**src/rtl/prior_sel_pkg.sv**
```systemverilog
// Shared types and helpers for the prior_sel arbiter family: FSM states,
// priority-direction constants and constant-evaluable utility functions.
package prior_sel_pkg;

    typedef enum logic {
        EMPTY = 1'b0,
        FULL  = 1'b1
    } state_t;

    localparam int PRIO_MSB = 1;
    localparam int PRIO_LSB = -1;

    function automatic logic valToBool(input int v);
        return v != 0;
    endfunction

    // Smallest r with 2**r >= v; at least 1 so index ports never collapse.
    function automatic int unsigned clog2(input int unsigned v);
        int unsigned r;
        r = 1;
        for (int unsigned i = 1; i < 32; i++) begin
            if ((64'd1 << i) < 64'(v)) r = i + 1;
        end
        return r;
    endfunction

endpackage

```
**src/rtl/prior_sel_arb_pick.sv**
```systemverilog
// Masked priority encoder: picks the highest-priority request inside mask,
// falling back to the unmasked requests when the masked set is empty.
module prior_sel_arb_pick
    import prior_sel_pkg::*;
#(
    parameter int unsigned N     = 8,
    parameter int unsigned IDX_W = clog2(N)
) (
    input  logic [N-1:0]     req,
    input  logic [N-1:0]     mask,
    input  logic             direction,
    output logic [N-1:0]     grant,
    output logic [IDX_W-1:0] idx
);

    logic [N-1:0] masked;

    function automatic logic [N-1:0] first_hot(input logic [N-1:0] v, input logic msb_first);
        logic [N-1:0] r;
        r = '0;
        if (msb_first) begin
            for (int i = 0; i < int'(N); i++) begin
                if (v[i]) begin
                    r    = '0;
                    r[i] = 1'b1;
                end
            end
        end else begin
            for (int i = int'(N) - 1; i >= 0; i--) begin
                if (v[i]) begin
                    r    = '0;
                    r[i] = 1'b1;
                end
            end
        end
        return r;
    endfunction

    assign masked = req & mask;
    assign grant  = (|masked) ? first_hot(masked, direction) : first_hot(req, direction);

    always_comb begin
        idx = '0;
        for (int unsigned i = 0; i < N; i++) begin
            if (grant[i]) idx = idx | IDX_W'(i);
        end
    end

endmodule

```
**src/rtl/prior_sel_arb.sv**
```systemverilog
// One-deep registered priority selector with valid/ready handshakes.
// Define PRIOR_SEL_ARB_ROUND_ROBIN_EN for round-robin instead of fixed priority.
module prior_sel_arb
    import prior_sel_pkg::*;
#(
    parameter int unsigned BIT_WIDTH          = 2,
    parameter int unsigned SEL_SIG_NUMS       = 8,
    parameter int          PRIORITY_DIRECTION = 1,
    parameter int          DEFAULT_INPUT_EN   = 0,
    localparam int unsigned DEF   = valToBool(DEFAULT_INPUT_EN) ? 1 : 0,
    localparam int unsigned IDX_W = clog2(SEL_SIG_NUMS)
) (
    input  logic                                   clk,
    input  logic                                   rst,
    input  logic [BIT_WIDTH*(SEL_SIG_NUMS+DEF)-1:0] in_data,
    input  logic [SEL_SIG_NUMS-1:0]                in_valid,
    output logic [SEL_SIG_NUMS-1:0]                in_ready,
    output logic [BIT_WIDTH-1:0]                   out_data,
    output logic                                   out_valid,
    input  logic                                   out_ready,
    output logic [SEL_SIG_NUMS-1:0]                out_grant,
    output logic [IDX_W-1:0]                       out_idx
);

    localparam logic DIR_MSB = (PRIORITY_DIRECTION >= 0);

    state_t                  state_q;
    state_t                  state_d;
    logic [SEL_SIG_NUMS-1:0] mask;
    logic [SEL_SIG_NUMS-1:0] grant;
    logic [IDX_W-1:0]        idx;
    logic [BIT_WIDTH-1:0]    lane_sel;
    logic [BIT_WIDTH-1:0]    dflt_lane;
    logic [BIT_WIDTH-1:0]    data_d;
    logic [SEL_SIG_NUMS-1:0] grant_d;
    logic [IDX_W-1:0]        idx_d;
    logic                    space;
    logic                    load;

    assign space     = (state_q == EMPTY) || out_ready;
    assign load      = space && (|in_valid);
    assign in_ready  = grant & {SEL_SIG_NUMS{space && !rst}};
    assign out_valid = (state_q == FULL);

`ifdef PRIOR_SEL_ARB_ROUND_ROBIN_EN
    // Reset pointer leaves the mask empty so the first search covers all requesters.
    localparam logic [IDX_W-1:0] PTR_RST = DIR_MSB ? '0 : IDX_W'(SEL_SIG_NUMS - 1);

    logic [IDX_W-1:0] ptr_q;

    always_comb begin
        mask = '0;
        for (int unsigned i = 0; i < SEL_SIG_NUMS; i++) begin
            mask[i] = DIR_MSB ? (IDX_W'(i) < ptr_q) : (IDX_W'(i) > ptr_q);
        end
    end

    always_ff @(posedge clk) begin
        if (rst)       ptr_q <= PTR_RST;
        else if (load) ptr_q <= idx;
    end
`else
    assign mask = '1;
`endif

    prior_sel_arb_pick #(
        .N     (SEL_SIG_NUMS),
        .IDX_W (IDX_W)
    ) u_pick (
        .req       (in_valid),
        .mask      (mask),
        .direction (DIR_MSB),
        .grant     (grant),
        .idx       (idx)
    );

    always_comb begin
        lane_sel = '0;
        for (int unsigned i = 0; i < SEL_SIG_NUMS; i++) begin
            lane_sel = lane_sel | (in_data[i*BIT_WIDTH +: BIT_WIDTH] & {BIT_WIDTH{grant[i]}});
        end
    end

    // Without a default lane the idle value is simply the held output.
    if (DEF != 0) begin : g_dflt
        assign dflt_lane = in_data[SEL_SIG_NUMS*BIT_WIDTH +: BIT_WIDTH];
    end else begin : g_hold
        assign dflt_lane = out_data;
    end

    always_comb begin
        state_d = state_q;
        data_d  = out_data;
        grant_d = out_grant;
        idx_d   = out_idx;
        if (load) begin
            state_d = FULL;
            data_d  = lane_sel;
            grant_d = grant;
            idx_d   = idx;
        end else if (space) begin
            state_d = EMPTY;
            data_d  = dflt_lane;
            grant_d = '0;
        end
    end

    always_ff @(posedge clk) begin
        if (rst) begin
            state_q   <= EMPTY;
            out_data  <= '0;
            out_grant <= '0;
            out_idx   <= '0;
        end else begin
            state_q   <= state_d;
            out_data  <= data_d;
            out_grant <= grant_d;
            out_idx   <= idx_d;
        end
    end

endmodule

```
**config.mk**
```make
export PLATFORM = ihp-sg13g2
export DESIGN_NAME = prior_sel_arb
export DESIGN_NICKNAME = d
export VERILOG_FILES = /design/src/rtl/prior_sel_pkg.sv /design/src/rtl/prior_sel_arb_pick.sv /design/src/rtl/prior_sel_arb.sv
export SDC_FILE = /design/constraint.sdc
export NUM_CORES = 1
export LEC_CHECK = 0
export ABC_AREA = 1
export BUFFER_PORTS_ARGS = -buffer_cell sg13g2_buf_2
export CORE_AREA = 20 20 96 99
export DETAILED_ROUTE_END_ITERATION = 16
export DIE_AREA = 0 0 116 119
export MAX_ROUTING_LAYER = Metal4
export PLACE_DENSITY = 0.7
export SYNTH_ARGS = -nofsm -noshare
export SYNTH_HDL_FRONTEND = slang
export SYNTH_HIERARCHICAL = 1
export SYNTH_SLANG_ARGS = --single-unit
```
**constraint.sdc**
```tcl
create_clock -name clk -period 1.5 [get_ports clk]
set_clock_uncertainty 0.15 [all_clocks]
set_input_delay 0.3 -clock clk [delete_from_list [all_inputs] [get_ports clk]]
set_output_delay 0.3 -clock clk [all_outputs]
set_load 0.01 [all_outputs]
```
# Word-level counts from Yosys, hierarchy flattened
# Cells that the tools add are included.
# W data, S select, Z words.
totals:
  reg_bits: 14
  in_bits: 27
  output_inout_bits: 22
  wordCells: 47
op_classes:
  mux: 20
  bitwise: 17
  n_reduce_logical: 6
ops:
  columns: ["operator", "n"]
  rows:
  - ["$mux W8", 9]
  - ["$and A2 B2 Y2", 8]
  - ["$or A2 B2 Y2", 7]
  - ["$mux W3", 4]
  - ["$and A8 B8 Y8", 1]
  - ["$reduce_or A8 Y1", 1]
  - ["$mux W2", 3]
  - ["$mux W1", 4]
  - ["$logic_and A1 B1 Y1", 2]
  - ["$reduce_bool A2 Y1", 1]
  - ["$logic_not A1 Y1", 1]
  - ["$logic_or A1 B1 Y1", 1]
  - ["$not A1 Y1", 1]

# Longest topological paths before layout
# Gate-level depths: netlist of run 1.
logic_depth:
  ltp_word: 17
  ltp_mapped: 14
  depth_no_buf: 14

# Hierarchy
# The synthesis of run 1 kept the hierarchy.
by_module_without_submodules:
  columns: ["module", "n_inst", "cells_per_inst", "area_each_um2", "seq_area_each_um2"]
  rows:
  - ["prior_sel_arb", 1, 129, 1645.7, 685.8]
  - ["prior_sel_arb_pick", 1, 105, 878.2, 0.0]

# Worst setup path before layout of run 1
# Ideal clock, no wire load.
synth_timing:
  kind: "input to output"
  from: "input port in_valid[7]"
  to: "output port in_ready[1]"
  arrival_time_ns: 0.977
  required_time_ns: 1.050
  setup_slack_ns: 0.073
  stages: 7
  n_path_buf: 0
  cell_sequence: "nand2_2 > nand2_2 > nor2_2 > nor2b_2 > nand3_1 > nand2_1 > nor2b_1"
synth_between:
  elab_chain_len: 2
synth_rtl:
  columns: ["item", "line_no", "source"]
  rows:
  - ["from (decl)", "prior_sel_arb.sv:16", "input logic [SEL_SIG_NUMS-1:0] in_valid,"]
  - ["$mux W8", "prior_sel_arb_pick.sv:23", "if (v[i]) begin"]
  - ["net grant[1]", "prior_sel_arb.sv:30", "logic [SEL_SIG_NUMS-1:0] grant;"]
  - ["$and A8 B8 Y8", "prior_sel_arb.sv:42", "assign in_ready = grant & {SEL_SIG_NUMS{space && !rst}};"]
  - ["to (decl)", "prior_sel_arb.sv:17", "output logic [SEL_SIG_NUMS-1:0] in_ready,"]
# The timed path passes the listed nets, and every way through them passes these cells.

# Worst setup path in the final report of run 1
layout_timing:
  from: "input port in_valid[6]"
  to: "output port in_ready[5]"
layout_between:
  elab_chain_len: 3
layout_rtl:
  columns: ["item", "line_no"]
  rows:
  - ["$mux W8 (2 in a row)", "prior_sel_arb_pick.sv:23"]
  - ["net grant[5]", "prior_sel_arb.sv:30"]
  - ["$and A8 B8 Y8", "prior_sel_arb.sv:42"]
# The timed path passes the listed nets, and every way through them passes these cells.

==> results of run 1 <==
worst max-delay path by stage:
| stage | to | slack, ns |
|---|---|---|
| 6_report | in_ready[5] | -0.1 |
| 5_1_grt | in_ready[7] | -0.16 |
| 4_1_cts | in_ready[7] | -0.05 |
| 3_5_place_dp | in_ready[5] | -0.17 |
| 3_3_place_gp | out_data[0]$_SDFFE_PP0P_ | -0.15 |
| 2_1_floorplan | in_ready[1] | 0.07 |
power groups by stage:
stage / sequential (W) / combinational, W / clock (W)
2_1_floorplan: 0.000549 / 0.000141 / 0
3_3_place_gp: 0.000544 / 0.000248 / 0
3_5_place_dp: 0.000544 / 0.000252 / 0
4_1_cts: 0.000538 / 0.000295 / 0.000151
5_1_grt: 0.000539 / 0.000370 / 0.000163
6_report: 0.000537 / 0.000340 / 0.000145
through the flow:
stage	power (W)	area, um^2	cells	worst slack [ns]
2_1_floorplan	0.0006895	2705	259	0.07344
3_5_place_dp	0.0007963	3442	349	-0.1699
5_1_grt	0.001073	4090	374	-0.1647
3_3_place_gp	0.0007917	3442	349	-0.1538
6_report	0.001023	4090	374	-0.09876
4_1_cts	0.0009837	3850	367	-0.05063
routing by layer:
metal | track usage, % | up-vias | wire length, um
Metal5 | - | - | 0
Metal4 | 0 | 0 | 313
Metal3 | 9.982 | 59 | 2891
Metal2 | 19.97 | 826 | 4125
Metal1 | - | 983 | -
cell families (layout without fill, tap and decap cells):
| kind of cell | count (synthesis) | count (layout) |
|---|---|---|
| other cells | 1 | 26 |
| compound gates | 19 | 19 |
| simple gates | 173 | 173 |
| buf+inv | 27 | 142 |
| flops | 14 | 14 |
registers in the layout, indices dropped and copies added, names as in the netlist:
| signal | cells |
|---|---|
| out_idx | 3 |
| out_data | 2 |
| out_valid | 1 |
| out_grant | 8 |
synth_stat cells, drive strengths merged:
cell type | instances | area, um^2
nand2 | 99 | 791.1
inv | 23 | 127.0
dfrbpq | 14 | 685.8
o21ai | 5 | 45.36
nand3b | 3 | 38.10
nand2b | 9 | 81.65
tiehi | 1 | 7.258
nor2b | 14 | 134.3
buf | 4 | 61.69
nand3 | 11 | 99.79
a21oi | 14 | 165.1
nor2 | 33 | 250.4
nor3 | 4 | 36.29
what timing repair did:
| action | CTS | global route |
|---|---|---|
| pin swaps | 19 | 13 |
| setup buffers | 15 | 7 |
| cloned | 0 | 0 |
| endpoints found under the setup margin | 8 | 13 |
| resized for setup | 27 | 31 |
final cells by class:
cell class | count | area, um^2 | area share [%]
Clock buffer | 3 | 43.55 | 1.065
Tie cell | 26 | 188.7 | 4.614
Inverter | 23 | 128.8 | 3.150
Timing Repair Buffer | 116 | 1310 | 32.03
Multi-Input combinational cell | 192 | 1733 | 42.37
Sequential cell | 14 | 685.8 | 16.77
cells in the final DEF (no fill, tap or decap), drive strengths merged:
cell	synthesis	final
dfrbpq	14	14
tiehi	1	26
buf	4	119
nand2	99	99
nor2b	14	14
nand2b	9	9
nor2	33	33
nand3b	3	3
o21ai	5	5
inv	23	23
a21oi	14	14
nand3	11	11
nor3	4	4
==> impl_results.md, run 1 <==
- Worst VDD drop: ~4.2 mV
- Stages on the worst setup path: 10
- Clk root buf: buf_4
- Sequential share of power: a little over half
- #FFs+latches synth: 14
- Total GRT Usage: 9.984%
- Failing checks: negative setup slack
- Grt total ovfl: 0
- Num tapcells: 0
- Synth Area per Inst: 10.79 um^2
- Die area: about 0.014 mm^2
- Max-slew violation count: 0
- Min Clock Period, post-route: around 1.6 ns
- Max Cap Viol: 0
- Share of cells above drive strength 1: a little over a third
- Drt initial violations: 87
- Initial antenna violation count: 0
- Fin. Hold Viols: 0
- Crit path arrival time: about 1.2 ns
- Comb power frac: roughly a third
- Core area: 0.005734 mm^2
- Power density cells: about 250 mW/mm^2
- Post-CTS Hold Buffers: 0
- Crit. Startpoint: in_valid[6]
- Setup TNS Final: -0.6090 ns
- Synth Cell Area: approximately 0.0025 mm^2
- Hold Path Class: in2reg
- CP Cell Sequence: buf_16 > nand2_2 > nand2_2 > nor2_2 > nor2b_2 > buf_8 > nand3_1 > nand2_2 > nor2b_2 > buf_2
- R2r setup slk: 0.48 ns
- Final WL: 7330 um
- Pre-Repair DR Iteration Count: 4
- Count of input and output buffers: 48
- Worst Setup Slack, final: -0.09876 ns
- Switching pwr: between 0.0002 and 0.00025 W
- Post-synthesis compound-gate area fraction: 8.339%
- Lkg Pwr: approximately 130 nW
- XOR/XNOR Fraction of Synth Area: 0%
- Number of fill cells: 317
- Skew-Pair Late Insertion Delay: about 0.17 ns
- WL/cell: slightly below 20 um
- Cell family with most CP delay: simple AND/OR/NAND/NOR gates
- Total clock sinks: 14
- Startpoint Class: input pin
- FP Rows: 20
- Slew of the pin with the lowest slew margin: roughly 0.27 ns
- Residual DRC: 0
- Antenna violation net count after detailed routing: 0
- Unrepaired setup endpoints after global routing: yes
- Post-synthesis mux area share: 0%
- DIE WIDTH: 116 um
- Chip height: 119 um
- Post-Synthesis Cells: between 200 and 250
- Synth cell types: 20
- Bufs and invs on worst path: 3
- CP max stage delay: approximately 0.14 ns
- Part of the Yosys area used for sequential elements: ~27%
- Starting Density: 44.02%
- Nets: between 400 and 500
- HPWL Detailed: 5313 um
- Largest net degree at the start of global routing: 11
- Worst-path clk slew: around 0.050 ns
- Path type of the worst setup path: in2out
- Worst R2R Path Depth: 5
- Worst Hold Launch: rst
- Worst slew margin: between 80% and 90%
- Routability cong.: 0.6675
- WHS Path Cells: 2
- Setup violators final: 10
- # H-tree levels: 1
- First-pass GRT wire length: roughly 11,000 um
- Worst Setup End Kind: output pin
- Status: finished with violations
- Total CTS buffers: 3
- Vias: between 1,500 and 2,000
- Simple-Gate Fraction of Synth Area: around 57%
- Layout area overhead: 62.04%
- CP dominant cell by count: nand2_2
- Avg Vias per Cell: about 5
- CTS max path bufs: 2
- Ports: roughly 50
- Period utilization: 106.6%
- Worst Hold Slack: around 0.13 ns
- Core Util, Final: a little under three quarters
- Largest family of logic cells by synthesized area: simple AND/OR/NAND/NOR gates
- Reg2Reg Capture Point: out_grant[5]$_SDFFE_PP0P_
- Vias in the first global route: roughly 1,800
- CTS tree: built
- Worst R2R Start: out_valid$_SDFFE_PP0P_
- Min-Delay Endpoint: out_grant[2]$_SDFFE_PP0P_
- Pins over their fanout limit: 0
- Clk pwr share: between 10% and 20%
- CP max FO: 8
- Yosys warns: 4
- Antenna Cells: 0
- Worst path slowest cell: nor2b_2
- Switching share of power: between 20% and 30%
- Int Pwr: between 0.0007 and 0.0008 W
- Worst Path Required: approximately 1.1 ns
- Maximum clock rate: about 630 MHz
Note: power is estimated with default switching activity, not from simulation.
==> run 2: changes to the inputs <==
- ABC_AREA: 1 -> 0
- CORE_AREA: 20 20 96 99 -> 20 20 90 93
- CTS_BUF_LIST: not set -> sg13g2_buf_8
- DIE_AREA: 0 0 116 119 -> 0 0 110 113
- PLACE_DENSITY: 0.7 -> 0.73
==> run 2 against run 1 <==
- critical path depth unchanged
- register-to-register slack worse by 0.03 ns
- the flow still finishes with violations (negative setup slack)
- cell count down 14%
- combinational power down 21%
==> impl_results.md, run 2 <==
- Pre-Repair DR Iteration Count: 4 (unchanged)
- Max Cap Viol: 0 (unchanged)
- Skew-Pair Late Insertion Delay: 0.13 ns (was 0.17 ns)
- Synth Area per Inst: 13.04 um^2 (was 10.79 um^2)
- Total CTS buffers: 3 (unchanged)
- Period utilization: 112.0% (was 106.6%)
- Worst path slowest cell: nand4_1 (was nor2b_2)
- Synth cell types: 26 (was 20)
- Most frequent cells after synthesis: a22oi_1, and2_1, a21oi_1 (was nand2_1, nor2_1, inv_1)
- Failing checks: negative setup slack (unchanged)
- Post-route insts no fill: 321 (was 374)
- Final Cell Area: 0.003676 mm^2 (was 0.004090 mm^2)
- Vias: 1,758 (was 1,868)
- Top cell type's share of synthesized area: 32.07% (was 27.17%)
- Top cells by area, synth: dfrbpq_1, a22oi_1, and2_1 (was dfrbpq_1, nand2_1, nand2_2)
- Total clock sinks: 14 (unchanged)
- Nets: 350 (was 403)
- Routability cong.: 0.6537 (was 0.6675)
- Setup TNS Final: -1.482 ns (was -0.6090 ns)
- Core Util, Final: 77.62% (was 71.33%)
- Hold Path Class: reg2reg (was in2reg)
- Unrepaired setup endpoints after global routing: yes (unchanged)
- Sequential share of power: 51.6% (was 52.5%)
- Lkg Pwr: 93.99 nW (was 133.0 nW)
- Starting Density: 45.17% (was 44.02%)
- Total GRT Usage: 10.38% (was 9.984%)
- Max-slew violation count: 0 (unchanged)
- Worst Setup End Kind: output pin (unchanged)
- Num tapcells: 0 (unchanged)
- Worst Hold Slack: 0.1530 ns (was 0.1329 ns)
- Path type of the worst setup path: in2out (unchanged)
- Cell family with most CP delay: buffers and inverters (was simple AND/OR/NAND/NOR gates)
- CTS max path bufs: 2 (unchanged)
- Post-CTS Hold Buffers: 0 (unchanged)
- Clk pwr share: 22.5% (was 14.2%)
- Share of cells above drive strength 1: 29.28% (was 35.29%)
- CTS tree: built (unchanged)
- Worst slew margin: 86.98% (was 89.27%)
- Final WL: 6986 um (was 7330 um)
- Worst Setup Slack, final: -0.1799 ns (was -0.09876 ns)
- Die area: 0.01243 mm^2 (was 0.01380 mm^2)
- Startpoint Class: input pin (unchanged)
- CP max stage delay: 0.17 ns (was 0.14 ns)
- Crit path arrival time: 1.23 ns (was 1.15 ns)
- Post-Synthesis Cells: 164 (was 234)
- Clk root buf: buf_8 (was buf_4)
- Int Pwr: 0.0008124 W (was 0.0007825 W)
- Pins over their fanout limit: 0 (unchanged)
- Most common cell after layout, fill and taps aside: buf_2 (was nand2_1)
- Synth Cell Area: 0.002139 mm^2 (was 0.002524 mm^2)
- Count of input and output buffers: 48 (unchanged)
- Top reg by flops: out_grant (unchanged)
- Worst Path Required: 1.05 ns (about the same)
- Inst Count DP: 300 (was 349)
- # H-tree levels: 1 (unchanged)
- Number of flip-flops under the largest register name: 8 (unchanged)
- CP max FO: 4 (was 8)
- Status: finished with violations (unchanged)
- Fin. Hold Viols: 0 (unchanged)
- WL/cell: 21.76 um (was 19.60 um)
- Chip height: 113 um (was 119 um)
- Part of the Yosys area used for sequential elements: 32.07% (was 27.17%)
- DIE WIDTH: 110 um (was 116 um)
- Avg Vias per Cell: 5.477 (was 4.995)
- Comb power frac: 25.9% (was 33.3%)
- Switching share of power: 21.95% (was 23.51%)
- Bufs and invs on worst path: 5 (was 3)
- HPWL Detailed: 5120 um (was 5313 um)
- FP Rows: 18 (was 20)
- Core area: 0.004736 mm^2 (was 0.005734 mm^2)
- Slew of the pin with the lowest slew margin: 0.3265 ns (was 0.2690 ns)
- Worst VDD drop: 5.955 mV (was 4.183 mV)
- Area leader, netlist: dfrbpq_1 (unchanged)
- Setup violators final: 12 (was 10)
- Placed cell area: 0.003222 mm^2 (was 0.003442 mm^2)
- Min Clock Period, post-route: 1.680 ns (was 1.599 ns)
- Residual DRC: 0 (unchanged)
- First-pass GRT wire length: 10,450 um (was 11,240 um)
- Switching pwr: 0.0002285 W (was 0.0002406 W)
- Layout area overhead: 71.84% (was 62.04%)
- Grt total ovfl: 0 (unchanged)
- CP Cell Sequence: buf_16 > a22oi_1 > nand4_1 > buf_2 > buf_1 > a21oi_2 > a22oi_1 > inv_1 > and2_1 > buf_2 (was buf_16 > nand2_2 > nand2_2 > nor2_2 > nor2b_2 > buf_8 > nand3_1 > nand2_2 > nor2b_2 > buf_2)
- Number of fill cells: 209 (was 317)
- Drt initial violations: 153 (was 87)
- Power density cells: 283.2 mW/mm^2 (was 250.2 mW/mm^2)
- Maximum clock rate: 595.3 MHz (was 625.5 MHz)
- Initial antenna violation count: 0 (unchanged)
- Worst-path clk slew: 0.03 ns (was 0.05 ns)
- Antenna Cells: 0 (unchanged)
- Count leader, synth: a22oi_1 (was nand2_1)
- Yosys warns: 4 (unchanged)
- Antenna violation net count after detailed routing: 0 (unchanged)
- Ports: 49 (unchanged)
- Vias in the first global route: 1,710 (was 1,809)
- Most frequent cells in the layout: buf_2, buf_1, tiehi (was nand2_1, buf_2, buf_1)
- Largest regs: out_grant: 8 flops, out_idx: 3 flops, out_data: 2 flops (unchanged)
- Dominant synthesized flop cell: dfrbpq_1 (unchanged)
- #FFs+latches synth: 14 (unchanged)
- Largest net degree at the start of global routing: 19 (was 11)
-- run 2: cell types whose count changed after synthesis, sizes merged, moves of 10 or more --
cell | before | now
nor2 | 33 | 8
a22oi | 0 | 20
nand2 | 99 | 13
nand4 | 0 | 10
nor2b | 14 | 3
and2 | 0 | 19
-- run 2: per-layer routing --
| metal | up-vias | routed length, um | global-route usage [%] |
|---|---|---|---|
| Metal1 | 883 | - | - |
| Metal2 | 779 | 3794 | 20.54 |
| Metal3 | 96 | 2656 | 10.55 |
| Metal4 | 0 | 536 | 0 |
| Metal5 | - | 0 | - |
-- run 2: stage by stage --
| stage | setup WS (ns) | power, W |
|---|---|---|
| 6_report | -0.1799 | 0.001041 |
| 5_1_grt | -0.2436 | 0.001086 |
| 4_1_cts | -0.1051 | 0.001012 |
| 3_5_place_dp | -0.1849 | 0.0007547 |
| 3_3_place_gp | -0.1611 | 0.0007519 |
| 2_1_floorplan | 0.002819 | 0.0006472 |
-- run 2: path summary, 6_finish.rpt --
check                                 from                        end  slack [ns]  depth (start not counted)
setup / recovery               in_valid[6]                in_ready[3]       -0.18                         10
hold reg to reg   out_data[1]$_SDFFE_PP0P_   out_data[1]$_SDFFE_PP0P_        0.15                          2
setup reg to reg    out_valid$_SDFFE_PP0P_  out_grant[2]$_SDFFE_PP0P_        0.45                          4
hold / removal    out_data[1]$_SDFFE_PP0P_   out_data[1]$_SDFFE_PP0P_        0.15                          2
-- run 2: repair_timing --
| action | CTS | global route |
|---|---|---|
| endpoints found under the setup margin | 9 | 16 |
| resized for setup | 14 | 20 |
| setup buffers | 19 | 12 |
| pin swaps | 13 | 14 |
-- run 2: cells by family (layout without fill, tap and decap cells) --
group / after synthesis / after routing / share of synthesized area (%)
simple gates: 77 / 77 / 34.70
compound gates: 54 / 54 / 26.61
buf+inv: 17 / 135 / 5.345
flops: 14 / 14 / 32.07
other cells: 1 / 40 / 0.3394
mux: 1 / 1 / 0.9333
-- run 2: power by group through the flow --
stage          Combinational [W]  Clock (W)  Sequential [W]
2_1_floorplan           0.000103          0        0.000545
3_3_place_gp            0.000211          0        0.000541
3_5_place_dp            0.000213          0        0.000542
4_1_cts                 0.000237   0.000238        0.000537
5_1_grt                 0.000295   0.000253        0.000538
6_report                0.000270   0.000234        0.000537
-- run 2: cell type report --
cell class	count	area (um^2)	share of cell area, %
clock buffer	3	70.76	1.925
inverter	14	83.46	2.270
multi-input combinational	132	1375	37.41
sequential	14	685.8	18.66
tie	40	290.3	7.897
timing repair buffer	118	1170	31.84
-- run 2: worst min-delay path, stage by stage, from the launching register on --
cell      delay (ns)
dfrbpq_1        0.17
nand2b_1        0.04
a21oi_1         0.05
==> run 3: changes to the inputs <==
- CELL_PAD_IN_SITES_DETAIL_PLACEMENT: not set -> 0
- CELL_PAD_IN_SITES_GLOBAL_PLACEMENT: not set -> 1
- CORE_AREA: 20 20 90 93 -> 20 20 97 100
- CTS_BUF_LIST: sg13g2_buf_8 -> not set
- DIE_AREA: 0 0 110 113 -> 0 0 117 120
- PLACE_DENSITY: 0.73 -> 0.8
==> run 3 against run 2 <==
- the flow still finishes with violations (negative setup slack)
- critical path depth is 1 lower
- global-route usage shrank 1.9 points
- sequential cell count unchanged
- combinational power decreased by 7.8%
- largest power group unchanged
- highest routed layer unchanged
- wire length is 10% lower
- die area increased by 13%
==> impl_results.md, run 3 (same netlist as run 2, synthesis figures left out) <==
- Int Pwr: 0.0007241 W (was 0.0008124 W)
- Layout area overhead: 64.55% (was 71.84%)
- Vias in the first global route: 1,650 (was 1,710)
- Switching pwr: 0.0002112 W (was 0.0002285 W)
- Worst slew margin: 86.75% (was 86.98%)
- Setup violators final: 9 (was 12)
- Unrepaired setup endpoints after global routing: yes (unchanged)
- Min Clock Period, post-route: 1.628 ns (was 1.680 ns)
- Antenna violation net count after detailed routing: 0 (unchanged)
- Worst R2R Start: out_valid$_SDFFE_PP0P_ (unchanged)
- WHS Path Cells: 2 (unchanged)
- Num tapcells: 0 (unchanged)
- Grt total ovfl: 0 (unchanged)
- Antenna Cells: 0 (unchanged)
- Pins over their fanout limit: 0 (unchanged)
- CTS max path bufs: 2 (unchanged)
- Comb power frac: 26.6% (was 25.9%)
- Clk pwr share: 16.4% (was 22.5%)
- Setup TNS Final: -0.7696 ns (was -1.482 ns)
- Reg2Reg Capture Point: out_grant[2]$_SDFFE_PP0P_ (unchanged)
- Top reg by flops: out_grant (unchanged)
- Count of input and output buffers: 48 (unchanged)
- Startpoint Class: input pin (unchanged)
- Die area: 0.01404 mm^2 (was 0.01243 mm^2)
- Worst VDD drop: 5.183 mV (was 5.955 mV)
- Max-slew violation count: 0 (unchanged)
- Share of cells above drive strength 1: 27.24% (was 29.28%)
- Worst Setup End Kind: output pin (unchanged)
- Total clock sinks: 14 (unchanged)
- Core area: 0.005806 mm^2 (was 0.004736 mm^2)
- Hold Path Class: reg2reg (unchanged)
- Number of fill cells: 359 (was 209)
- HPWL Detailed: 4985 um (was 5120 um)
- CTS tree: built (unchanged)
- Clk root buf: buf_4 (was buf_8)
- Core Util, Final: 60.62% (was 77.62%)
- Final Cell Area: 0.003520 mm^2 (was 0.003676 mm^2)
- Maximum clock rate: 614.4 MHz (was 595.3 MHz)
- Total CTS buffers: 3 (unchanged)
- Worst R2R Path Depth: 4 (unchanged)
- Slew of the pin with the lowest slew margin: 0.3322 ns (was 0.3265 ns)
- Max Cap Viol: 0 (unchanged)
- Drt initial violations: 118 (was 153)
- Path type of the worst setup path: in2out (unchanged)
- Final WL: 6255 um (was 6986 um)
- Ports: 49 (unchanged)
- DIE WIDTH: 117 um (was 110 um)
- Power density cells: 265.8 mW/mm^2 (was 283.2 mW/mm^2)
- Worst setup path endpoint: in_ready[1] (was in_ready[3])
- Inst Count DP: 297 (was 300)
- Most common cell after layout, fill and taps aside: buf_2 (unchanged)
- Crit. Startpoint: in_valid[4] (was in_valid[6])
- WL/cell: 20.05 um (was 21.76 um)
- CP max FO: 7 (was 4)
- Chip height: 120 um (was 113 um)
- Crit path arrival time: 1.18 ns (was 1.23 ns)
- Starting Density: 36.84% (was 45.17%)
- Avg Vias per Cell: 5.099 (was 5.477)
- Residual DRC: 0 (unchanged)
- R2r setup slk: 0.44 ns (was 0.45 ns)
- Initial antenna violation count: 0 (unchanged)
- Largest regs: out_grant: 8 flops, out_idx: 3 flops, out_data: 2 flops (unchanged)
- Total GRT Usage: 8.523% (was 10.38%)
- Worst-path clk slew: 0.05 ns (was 0.03 ns)
- Pre-Repair DR Iteration Count: 4 (unchanged)
- Placed cell area: 0.003201 mm^2 (was 0.003222 mm^2)
- Period utilization: 108.5% (was 112.0%)
- Number of flip-flops under the largest register name: 8 (unchanged)
- Worst Path Required: 1.05 ns (about the same)
- Largest net degree at the start of global routing: 19 (unchanged)
- Routability cong.: 0.5794 (was 0.6537)
- First-pass GRT wire length: 9835 um (was 10,450 um)
- Vias: 1,591 (was 1,758)
- Failing checks: negative setup slack (unchanged)
- Worst Setup Slack, final: -0.1277 ns (was -0.1799 ns)
- # H-tree levels: 1 (unchanged)
- Status: finished with violations (unchanged)
- Post-CTS Hold Buffers: 0 (unchanged)
- Post-route insts no fill: 312 (was 321)
- Nets: 341 (was 350)
- FP Rows: 20 (was 18)
- Pre-CTS setup slack: -0.1868 ns (was -0.1849 ns)
- Sequential share of power: 57.0% (was 51.6%)
- Switching share of power: 22.58% (was 21.95%)
- Lkg Pwr: 156.7 nW (was 93.99 nW)
- Fin. Hold Viols: 0 (unchanged)
- Most frequent cells in the layout: buf_2, buf_1, tiehi (unchanged)
- Skew-Pair Late Insertion Delay: 0.18 ns (was 0.13 ns)
## run 3: critical path, cell delays in order
cell and delay, ns:
buf_16 0.06, a22oi_1 0.13, nand4_1 0.15, buf_4 0.13, o21ai_1 0.09, o21ai_1 0.09
inv_1 0.07, and2_1 0.09, buf_2 0.08
## run 3: through the flow
| step | total power [W] | hold WS [ns] |
|---|---|---|
| 2_1_floorplan | 0.0006472 | 0.1515 |
| 3_3_place_gp | 0.0007535 | 0.1419 |
| 3_5_place_dp | 0.0007549 | 0.1466 |
| 4_1_cts | 0.0009152 | 0.1508 |
| 5_1_grt | 0.0009762 | 0.1593 |
| 6_report | 0.0009354 | 0.1526 |
## run 3: worst min-delay path by stage
stage,start,endpoint
global route,rst,out_idx[1]$_SDFFE_PP0P_
floorplan,out_data[0]$_SDFFE_PP0P_,out_data[0]$_SDFFE_PP0P_
global placement,out_data[1]$_SDFFE_PP0P_,out_data[1]$_SDFFE_PP0P_
CTS,rst,out_idx[2]$_SDFFE_PP0P_
finish,out_idx[2]$_SDFFE_PP0P_,out_idx[2]$_SDFFE_PP0P_
detailed placement,out_idx[2]$_SDFFE_PP0P_,out_idx[2]$_SDFFE_PP0P_
## run 3: cell type report
type | count | area (um^2) | area share [%]
Inverter | 14 | 83.46 | 2.371
Timing Repair Buffer | 109 | 1040 | 29.54
Multi-Input combinational cell | 132 | 1377 | 39.12
Clock buffer | 3 | 43.55 | 1.237
Tie cell | 40 | 290.3 | 8.247
Sequential cell | 14 | 685.8 | 19.48
## run 3: repair_timing
action | CTS | global route
cloned | 0 | 0
setup endpoints to repair | 7 | 13
setup buffers | 9 | 9
pin swaps | 12 | 16
gates resized for setup | 11 | 14
hold endpoints to repair | 0 | 0
## run 3: layer usage
metal	up-vias	wire length, um	global-route usage (%)
Metal1	861	-	-
Metal2	689	3681	16.56
Metal3	41	2343	8.873
Metal4	0	230	0
Metal5	-	0	-
## run 3: power groups by stage
stage	clock [W]	combinational [W]	sequential (W)
2_1_floorplan	0	0.000103	0.000545
3_3_place_gp	0	0.000213	0.000540
3_5_place_dp	0	0.000214	0.000541
4_1_cts	0.000153	0.000228	0.000534
5_1_grt	0.000166	0.000276	0.000534
6_report	0.000153	0.000249	0.000533
